### src/rtl/piso_4bit_tx.sv
// Parallel-in serial-out transmitter: takes a WIDTH-bit word on a valid/ready
// handshake and sends it MSB first, then pulses word_done for one cycle.
module piso_4bit_tx #(
    parameter int unsigned WIDTH = 4
) (
    input  logic             clk,
    input  logic             r_n,
    input  logic             clr,
    input  logic             din_valid,
    input  logic [WIDTH-1:0] din,
    output logic             din_ready,
    output logic             sout,
    output logic             sout_valid,
    output logic             word_done,
    output logic             busy
);

    localparam int unsigned CW = $clog2(WIDTH) + 1;
    localparam int unsigned IW = (WIDTH > 1) ? $clog2(WIDTH) : 1;

    typedef enum logic [1:0] {
        IDLE  = 2'd0,
        SHIFT = 2'd1,
        DONE  = 2'd2
    } state_t;

    state_t           state;
    state_t           state_nxt;
    logic [WIDTH-1:0] shreg;
    logic [WIDTH-1:0] shreg_nxt;
    logic [CW-1:0]    cnt;
    logic [CW-1:0]    cnt_nxt;
    logic             sout_nxt;
    logic             sout_valid_nxt;
    logic             word_done_nxt;
    logic             busy_nxt;
    logic [IW-1:0]    idx;

    // Ready is a combinational view of the registered state, forced low in reset.
    assign din_ready = r_n && !clr && ((state == IDLE) || (state == DONE));

    // Bit presented on the next cycle: the counter still holds the current bit's index.
    assign idx = IW'(cnt - CW'(1));

    always_ff @(posedge clk or negedge r_n) begin
        if (!r_n) begin
            state <= IDLE;
        end else begin
            state <= state_nxt;
        end
    end

    always_comb begin
        state_nxt      = state;
        shreg_nxt      = shreg;
        cnt_nxt        = cnt;
        sout_nxt       = 1'b0;
        sout_valid_nxt = 1'b0;
        word_done_nxt  = 1'b0;
        busy_nxt       = 1'b0;

        if (clr) begin
            state_nxt = IDLE;
            cnt_nxt   = '0;
        end else begin
            case (state)
                IDLE, DONE: begin
                    if (din_valid) begin
                        state_nxt      = SHIFT;
                        shreg_nxt      = din;
                        cnt_nxt        = CW'(WIDTH - 1);
                        sout_nxt       = din[WIDTH-1];
                        sout_valid_nxt = 1'b1;
                        busy_nxt       = 1'b1;
                    end else begin
                        state_nxt = IDLE;
                    end
                end
                SHIFT: begin
                    // Captured word is held static; the counter selects the bit.
                    if (cnt == '0) begin
                        state_nxt     = DONE;
                        word_done_nxt = 1'b1;
                    end else begin
                        cnt_nxt        = cnt - CW'(1);
                        sout_nxt       = shreg[idx];
                        sout_valid_nxt = 1'b1;
                        busy_nxt       = 1'b1;
                    end
                end
                default: begin
                    state_nxt = IDLE;
                    cnt_nxt   = '0;
                end
            endcase
        end
    end

    always_ff @(posedge clk or negedge r_n) begin
        if (!r_n) begin
            shreg      <= '0;
            cnt        <= '0;
            sout       <= 1'b0;
            sout_valid <= 1'b0;
            word_done  <= 1'b0;
            busy       <= 1'b0;
        end else begin
            shreg      <= shreg_nxt;
            cnt        <= cnt_nxt;
            sout       <= sout_nxt;
            sout_valid <= sout_valid_nxt;
            word_done  <= word_done_nxt;
            busy       <= busy_nxt;
        end
    end

endmodule

### config.mk
export PLATFORM = ihp-sg13g2
export DESIGN_NAME = piso_4bit_tx
export DESIGN_NICKNAME = d
export VERILOG_FILES = /design/src/rtl/piso_4bit_tx.sv
export SDC_FILE = /design/constraint.sdc
export NUM_CORES = 1
export LEC_CHECK = 0
export BUFFER_PORTS_ARGS = -buffer_cell sg13g2_buf_2
export CORE_AREA = 25 25 88 91
export DETAILED_ROUTE_END_ITERATION = 8
export DIE_AREA = 0 0 113 116
export SYNTH_ARGS = -nofsm -noshare
export SYNTH_HDL_FRONTEND = slang
export SYNTH_SLANG_ARGS = --single-unit
### constraint.sdc
create_clock -name clk -period 2.05 [get_ports clk]
set_input_delay 0.1025 -clock clk [delete_from_list [all_inputs] [get_ports clk]]
set_output_delay 0.1025 -clock clk [all_outputs]
set_load 0.005 [all_outputs]
* Word level (Yosys, flattened, before mapping)
Index checks and enable logic that the tools add are counted.
** Cells by class
- Add/subtract/negate cells :: 1
- $lt $le $gt $ge :: 1
- Equal/unequal tests :: 5
- Mux-type cells :: 21
- Bitwise gates (word level) :: 1
- Reduce and logical (&&, ||, !) cells :: 9
** Operators by type and width (count)
- $mux 1 :: 11
- $mux 3 :: 3
- $ne 3x3->1 const B :: 3
- $pmux 3 s2 :: 1
- $mux 2 :: 2
- $pmux 1 s2 :: 2
- $pmux 2 s2 :: 1
- $logic_not 3->1 :: 1
- $lt 2x3->1 const B :: 1
- $reduce_and 3->1 :: 1
- $sub 3x1->3 const B :: 1
- $bmux 1 s2 :: 1
- $eq 2x1->1 const B :: 1
- $eq 2x2->1 const B :: 1
- $logic_and 1x1->1 :: 2
- $logic_not 2->1 :: 1
- $reduce_and 2->1 :: 1
- $reduce_or 2->1 :: 1
- $logic_not 1->1 :: 1
- $logic_or 1x1->1 :: 1
- $not 1->1 :: 1
** Word-level totals
- Register bits :: 12
- Output and inout bits :: 5
- Logic and storage cells :: 44

* Longest topological paths before layout
Gate-level depths: netlist (run 1).
- Depth after elaboration :: 6
- Depth in mapped cells :: 4

* Worst setup path after synthesis (run 1)
Ideal clock, no wire load.
- Path kind :: reg2reg
- From :: register cnt[0]
- To :: register sout
- Setup time :: 0.119 ns
- Arrival time :: 0.575 ns
- Required time :: 1.931 ns
- Path slack :: 1.356 ns
- Stages on the path, launching flop included :: 4
- Cell sequence :: dfrbpq_1 > nor3_1 > nor2_1 > a21o_1
** Between the ends
- Cells in the longest elaborated chain, start to end :: 6
** Ends and longest elaborated chain
- start, declared :: line 31 : logic [CW-1:0] cnt;
- start signal, assigned :: line 109 : cnt <= cnt_nxt;
- $sub 3x1->3
- $bmux 1 s2 :: line 86 : sout_nxt = shreg[idx];
- $mux 1 (implied by the code) :: line 86
- $mux 1 * :: line 81 : if (cnt == '0) begin
- $pmux 1 s2 * :: line 66 : case (state)
- $mux 1 * :: line 62 : if (clr) begin
- net sout_nxt :: line 33 : logic sout_nxt;
- end signal, assigned :: line 110 : sout <= sout_nxt;
- end, declared :: line 12 : output logic sout,
The timed path passes the listed nets; every way through them passes the cells marked *. The select of a mux whose other input is x is not followed.
A chain may end at the register's enable or synchronous reset.

* Final worst setup path (run 1)
- From :: register state[0]
- To :: output port din_ready
** Between the ends
- Cells in the longest elaborated chain, start to end :: 3
** Ends and longest elaborated chain
- start, declared :: line 27 : state_t state;
- start signal, assigned :: line 49 : state <= state_nxt;
- $eq 2x2->1 or $logic_not 2->1 (tied branches) :: line 40 : assign din_ready = r_n && !clr && ((state == IDLE) || (state == DONE));
- $logic_or 1x1->1 * :: line 40
- $logic_and 1x1->1 * :: line 40
- end, declared :: line 11 : output logic din_ready,
Every way passes the cells marked *; elsewhere a longest branch is shown, timed or not.

==> summary by stage, run 1 <==
Global routing
Global routing finished with a remaining overflow of 0. The routing usage on Metal3 is under 10%. The overall track demand over capacity in global routing is 1.84%. The first global-routing pass estimated approximately 2500 um of wire. Metal2 is the most crowded layer. The initial antenna violation count came to 0.

The maximum number of pins on one net before global-route repair is 9. The number of global-route vias before repair is slightly above 400. The Metal4 capacity usage during global routing is 0%.

For this run, global-route usage on Metal2 was measured as 4.61%.

Final layout
Counting the fill cells in the layout gives 275. The core occupancy in the finished layout is between 20% and 30%. The number of nets in the layout is 71. Summing all multi-input logic gate instances after layout gives 354 um2. After the flow finishes, the layout carries non-filler instances totaling slightly above 60. In the final layout, the share of cells above drive strength 1 is 31.1%. After routing the design area is about 1100 um2.

The number of antenna diodes in the final layout is 0. The area growth from synthesis to layout is 14.2%. The sequential cell area is slightly below 600 um2.

Floorplanning
The number of core rows is 17. The die covers 13100 um2. The chip height is 116 um. During I/O placement, the number of pins put on the boundary was 13. After floorplanning, the core was sized to cover between 4000 and 5000 um2. The well-tap cell count is 0.

The initial cell density of the core is between 20% and 30%. The width of the die is 113 um.

Routing
Using the TritonRoute via totals, the vias-per-cell ratio works out to 5.97. The final routed DRC violation total is 0. The routed layout has between 300 and 400 vias. The detail-routed net length per standard cell is 25.5 um. The total iterations of the first detailed-routing run is 3. The wire length reported by the detailed router is around 1600 um. The count of nets left with antenna violations after detail routing is 0. For this block, the initial DRC count from the detailed router was 18.

Critical path
The number of cells traversed by the worst register-to-register path is 3. The startpoint of the most critical setup path is state[0]. Data arrives at the worst endpoint at 0.72 ns. In this run the critical register-to-register path is captured at shreg[0]. The startpoint type of the worst setup path is a flop. In this run the worst path has a maximum fanout of 6. The worst-path cell with the longest stage delay is dfrbpq_1.

The worst register-to-register path has a setup slack of 1.24 ns. The critical path runs through a total of 3 cells. Grouping stages by cell kind, the critical path spends the most delay in simple AND/OR/NAND/NOR gates. The number of buffers and inverters on the critical path is 1. STA classifies the critical path endpoint as an output port. Data on the critical path is required at its endpoint by 1.95 ns.

Traced cell by cell, the critical path runs through nor2_2 > and2_1 > buf_2. The endpoint of the most critical setup path is din_ready. The critical path in this run is classified as reg -> out.

In this run the critical register-to-register path is launched from state[0]. For this run, the slowest stage of the critical path takes roughly 0.22 ns.

Power
The internal power summed over all cells is ~400 uW. Total power for the finished layout comes to just under 500 uW. The switching share of power is 16.1%. The combinational power share is 11.4%. The share of total power dissipated in the clock network is 14.6%. The analysis attributes to cell leakage a power of between 150 and 200 nW. The power density over the cells is roughly 450 nW/um2.

Registers are responsible for 73.9% of the overall power. The switching power is between 70 and 80 uW. The largest vdd supply drop is 0.577 mV.

CTS
The number of post-CTS setup repair buffers is 0. The total CTS buffers is 3. The clock root buffer is buf_2. After clock tree synthesis, the repair step resized 0 gates. The longest clock path from root to sink contains 2 buffers. The cts-stage hold buffer count is 0. TritonCTS built the clock tree. The insertion delay to the later sink of the worst-skew pair is 0.16 ns. CTS built an H-tree with a depth of 1. Clock-pin slew was measured on the worst setup and hold paths at approximately 0.06 ns. The total number of clock tree sinks is 12.

Placement
The routability congestion estimate from global placement is 0.498. The number of placed instances, taps included, is 58. After detailed placement, the total cell area comes to 1070 um2.

The count of buffers added on input and output ports is 12. Detailed placement finished with a half-perimeter wire length of 1290 um.

Worst hold path
The type of the tightest min-delay check is in -> reg. The launch point of the worst hold path is din[2].

Logic synthesis
Synthesis produced a netlist whose cell count is 46. Ranked by instance count, the synthesized netlist is headed by 12 x dfrbpq_1, 6 x and2_1, 5 x o21ai_1, 3 x a21oi_1, 3 x mux2_1. The leading cell type by number of instances after synthesis is dfrbpq_1. The sequential element share of the synthesized area is 61.2%. The post-synthesis average cell area is between 20 and 25 um2. The total of warnings raised by yosys is 1.

For this run, the leading register cell type out of synthesis is dfrbpq_1. The synthesized netlist occupies a cell area of 960 um2. The synthesized net count is 54. The largest total area in the synthesized netlist belongs to dfrbpq_1. The top cell type's share of synthesized area is 61.2%. Ranked by total cell area, the synthesized netlist is headed by dfrbpq_1 61%, and2_1 5.7%, mux2_1 5.7%. The synthesized design contains 12 register bits. The number of distinct library cells after synthesis is 17.

STA
In this run the tightest slew margin relative to its limit is 89.1%. Setup repair after global routing left no endpoint under its margin. The maximum clock rate is approximately 1200 MHz. The final critical delay including setup and external delays is 0.822 ns.

On the final layout, the worst clock skew is 0.000646 ns. The max-fanout violation count is 0. The max-slew violation count is 0.

Setup violations remaining at the end of the flow were counted as 0. Adding up every negative setup slack in the final design gives 0 ns. Of the available clock period, the critical path in the final layout requires about two fifths. The number of failing hold endpoints at the final stage came to 0.

For the pin with the worst max-slew slack, the measured transition is 0.273 ns.

Status
The flow ran to the end, and the final reports show no timing, DRC or antenna violations.

Job
Max-cap violations in this run came to 0.
sequential cells by signal (all words and copies together), names as in the netlist:
name,flops
shreg,4
sout,1
word_done,1
state,2
cnt,3
busy,1
cells in the final DEF (no fill, tap or decap), drive strengths merged:
cell type  synthesis  routed
nor3               1       1
nand4              1       1
inv                2       2
buf                1      16
and2               6       6
mux2               3       3
nand2b             1       1
a21oi              3       3
a21o               2       2
or2                1       1
nand2              2       2
nor2               4       4
dfrbpq            12      12
mux4               1       1
o21ai              5       5
and3               1       1
stage by stage:
stage | hold slack (ns) | setup slack, ns
3_5_place_dp | 0.295 | 1.27
6_report | 0.130 | 1.23
2_1_floorplan | 0.200 | 1.36
3_3_place_gp | 0.297 | 1.25
4_1_cts | 0.124 | 1.22
5_1_grt | 0.120 | 1.15
layer usage:
metal   wire (um)  up-vias
Metal2        831      164
Metal4          0        0
Metal5          0        -
Metal3        722        0
Metal1          -      200
power groups by stage:
stage | clock [mW] | sequential [mW] | combinational (mW)
final | 0.0714 | 0.361 | 0.0559
after global routing | 0.0822 | 0.363 | 0.0629
after CTS | 0.0739 | 0.361 | 0.0566
after detailed placement | 0 | 0.367 | 0.0558
after global placement | 0 | 0.366 | 0.0562
after floorplan | 0 | 0.364 | 0.0370
worst min-delay path by stage:
stage | endpoint | slack (ns) | cells past startpoint
floorplan | busy | 0.20 | 0
global placement | cnt[2] | 0.30 | 1
detailed placement | cnt[2] | 0.30 | 1
CTS | shreg[2] | 0.12 | 2
global route | shreg[2] | 0.12 | 2
finish | shreg[2] | 0.13 | 2
cell families after synthesis:
| kind of cell | Yosys count | share of synthesized area, % |
|---|---|---|
| AO/OA/AOI/OAI | 10 | 10.2 |
| buffers and inverters | 3 | 1.89 |
| flip-flops | 12 | 61.2 |
| multiplexers | 4 | 9.64 |
| AND/OR/NAND/NOR | 17 | 17.0 |
cell type report:
cell class | instances | area share, %
Clock buffer | 3 | 2.48
Inverter | 2 | 0.993
Multi-Input combinational cell | 31 | 32.3
Sequential cell | 12 | 53.6
Timing Repair Buffer | 13 | 10.6
Note: power is estimated with default switching activity, not from simulation.
==> run 2: changes to the inputs <==
--- a/config.mk
+++ b/config.mk
@@ -5,6 +5,7 @@
 export SDC_FILE = /design/constraint.sdc
 export NUM_CORES = 1
 export LEC_CHECK = 0
+export ABC_AREA = 1
 export BUFFER_PORTS_ARGS = -buffer_cell sg13g2_buf_2
 export CORE_AREA = 25 25 88 91
 export DETAILED_ROUTE_END_ITERATION = 8
==> constraint.sdc (replaced) <==
create_clock -name clk -period 0.8 [get_ports clk]
set_input_delay 0.04 -clock clk [delete_from_list [all_inputs] [get_ports clk]]
set_output_delay 0.04 -clock clk [all_outputs]
set_load 0.005 [all_outputs]
==> run 2 against run 1 <==
  * Worst hold slack lost 0.078 ns
  * Critical path depth increased by 3
  * Sequential share of layout area down 3.6 points
  * Core utilization is 2.1 points higher
  * Die area stayed put
  * First-iteration DRC count grew 22%
  * Clock power rose to 2.7 times the previous value
  * Sequential power rose to 2.6 times the previous value
  * Synthesized cell count up 26%
  * Power increased to 2.6 times the previous value
  * Clock skew about the same
  * Largest power group unchanged
==> summary by stage, run 2 <==
Final layout
For this run, the post-layout net count is 89. The number of antenna cells inserted is 0. The most flop-heavy register is shreg.

The library cell used most frequently in the layout, excluding fill and tap cells, is buf_2. The number of flip-flops under the largest register name is 4. The number of filler cells placed in the layout is 279.

The top cell types in the final layout, fill and taps aside, are 17 x buf_2, 12 x nand2_1, 11 x dfrbpq_1. The largest registers in the layout are shreg (4), cnt (3), state (2). The fraction of layout cells with a size suffix above 1 is 34.2%. The area growth from synthesis to layout is 19.9%.

Placement
The routability congestion estimate from global placement is 0.489. The count of input and output buffers is 12. The HPWL after detailed placement is 1240 um.

At the placement stage, the worst setup path has a slack of about 0.050 ns.

STA
The setup slack of the critical path after layout is approximately 0.054 ns. Based on the critical path, the design can be clocked at up to 1340 MHz. The final hold slack is 0.0524 ns. The share of the clock period used by the worst path is 93.3%. Clock skew on the completed layout was measured at between 0.001 and 0.0015 ns.

The final critical delay including setup and external delays is around 0.75 ns. At the pin with the least slew margin, the transition time is 0.121 ns. The number of failing hold endpoints at the final stage is 0. The accumulated negative setup slack is 0 ns.

The max-fanout violation count is 0. The remaining max-slew budget at the tightest pin is 95.2%. Setup violations remaining at the end of the flow were counted as 0. The max-slew violation count came to 0.

Critical path
Among the stages of the critical path, the cell type that occurs most often is nand2_2. At the worst endpoint, the required time is approximately 0.85 ns. At the worst endpoint, the arrival time is 0.80 ns. The signal on the critical path passes through inv_2 > nor3_2 > buf_1 > nand2_2 > nand2_2 > a21oi_1. The startpoint type of the worst setup path is a flop. The capturing element type of the critical path is a flop. By startpoint and endpoint, the worst setup path is classified as reg -> reg.

The delay of the slowest critical-path stage is 0.21 ns. In this run the worst path has a maximum fanout of 3. The largest individual stage delay along the critical path comes from the cell dfrbpq_2.

Routing
The count of nets left with antenna violations after detail routing is 0. The detailed router finished its first iteration with 22 violations. The number of vias per cell is 5.28.

Summing over every cut layer, the via total after detailed routing is 417. After detailed routing, the average wire length per cell comes to 19.9 um. For this run, design rule violations remaining after detail routing come to 0. The total iterations of the first detailed-routing run is 4. For this block, the routed nets add up to about 1600 um of wire.

CTS
After clock tree synthesis, the clock-pin slew on the worst setup and hold paths is 0.07 ns. The cell sitting at the root of the clock tree is a buf_2. The clock tree from TritonCTS is built. The level count of the clock H-tree is 1. Buffers inserted to repair hold after CTS numbered 0. The later pin in the worst-skew pair is clocked with a latency of 0.16 ns. The clock drives 12 sinks. The maximum clock insertion buffer count is 2.

The total CTS buffers is 3.

Global routing
Summed over all layers, the global routing overflow is 0. Entering global routing, the biggest net connects 9 pins. The number of global-route vias before repair was 452. Across every metal layer, demand over resource in global routing totals under 10%.

The first global-routing pass estimated 2480 um of wire. The initial antenna violation count is 0.

Floorplanning
The well-tap cell count is 0. The chip height is 116 um. The die covers 13100 um2. The initial cell density of the core is 24.5%. The initialized floorplan defines 17 standard-cell rows. For this design the top-level I/O count stands at 13. The width of the die is 113 um. The core outline area is about 4000 um2.

Power
The switching share of power is 17.6%. The power density over the cells is ~1100 nW/um2. In this run, flip-flops and latches consume between 70% and 80% of the power. In this run the power spent charging and discharging nets is 227 uW. The internal power summed over all cells is 1.06 mW. Combinational logic burns a little over an eighth of the power. Summed over all cells, the static leakage comes to 181 nW. The largest vdd supply drop is between 6 and 7 mV. The relative contribution of the clock network to total power is 14.8%. The total power draw is 1.29 mW.

Logic synthesis
Counting every net in the synthesized netlist gives 66. For this run, the number of Yosys warnings is 1. The most used flip-flop cell after synthesis is dfrbpq_1. The number of distinct library cells after synthesis is 15. By instance count, the leading cell after synthesis is nand2_1.

Summing the sequential cell areas from Yosys gives around three fifths of the chip area. In this run, synthesis produced a sequential element count of 12. Sorting the synthesized cells by area gives the leading types as dfrbpq_1 60%, nand2_1 9.6%, mux2_1 5.5%. In the synthesized netlist, the number of instances is 58.

Counting instances in the post-synthesis netlist gives the leading cell types as 13 x nand2_1, 12 x dfrbpq_1, 8 x inv_1, 5 x a21oi_1, 5 x nor2_1. Of all cell types, the one taking the most synthesized area is dfrbpq_1. The cell area that synthesis handed to floorplanning was 983 um2.

The post-synthesis average cell area is 17.0 um2. After synthesis, the largest area contributor takes up 59.8% of total cell area.

Worst hold path
The min-delay analysis places its worst path in the category in -> reg.

Job
The tool flagged a number of max-cap violations equal to 0.

Status
The flow ran to the end, and the final reports show no timing, DRC or antenna violations.
[run 2: stage by stage]
stage | std cells | utilization, % | instance area [um2]
detailed placement | 71 | 27.5 | 1100
finish | 79 | 29.4 | 1180
floorplan | 58 | - | 983
global route | 79 | 29.4 | 1180
CTS | 74 | 28.1 | 1130
global placement | 71 | 27.5 | 1100
[run 2: final timing paths]
kind                               start  endpoint  slack [ns]  cells past startpoint
worst max-delay path            state[0]    cnt[0]        0.05                      6
worst min-delay path              din[3]      sout        0.05                      3
worst max register to register  state[0]    cnt[0]        0.05                      6
worst min register to register    cnt[2]    cnt[2]        0.30                      2
max in group asynchronous            r_n      busy        0.51                      2
min in group asynchronous            r_n  shreg[1]        0.12                      1
[run 2: cells by family (layout without fill, tap and decap cells)]
group / Yosys count / count (layout) / synth area share (%)
AND/OR/NAND/NOR: 27 / 27 / 23.2
flip-flops: 12 / 12 / 59.8
buffers and inverters: 10 / 31 / 5.90
AO/OA/AOI/OAI: 6 / 6 / 5.54
multiplexers: 3 / 3 / 5.54
[run 2: power by group through the flow]
stage	sequential [mW]	combinational, mW	clock [mW]
floorplan	0.934	0.103	0
global placement	0.939	0.157	0
detailed placement	0.940	0.158	0
CTS	0.925	0.158	0.197
global route	0.932	0.193	0.222
finish	0.926	0.169	0.190
[run 2: metal layers]
| layer | track usage [%] | vias to the layer above | wire (um) |
|---|---|---|---|
| Metal3 | 3.89 | 6 | 882 |
| Metal5 | 0 | - | 0 |
| Metal1 | - | 230 | - |
| Metal2 | 3.41 | 181 | 667 |
| Metal4 | 0 | 0 | 21 |
[run 2: critical path: cells and delay by family, from the launching register on]
family                 cells  cell delay [ns]
buffers and inverters      2             0.14
AO/OA/AOI/OAI              1             0.06
AND/OR/NAND/NOR            3             0.23
flip-flops                 1             0.21
[run 2: layout make-up]
cell class | count | area (um2) | area share (%)
Sequential cell | 12 | 590 | 50.0
Multi-Input combinational cell | 36 | 341 | 28.9
Timing Repair Buffer | 19 | 171 | 14.5
Inverter | 9 | 50.8 | 4.31
Clock buffer | 3 | 27.2 | 2.31
[run 2: what timing repair did]
action,4_1_cts,5_1_grt
setup buffers,0,5
resized for setup,0,2
endpoints found under the setup margin,0,4
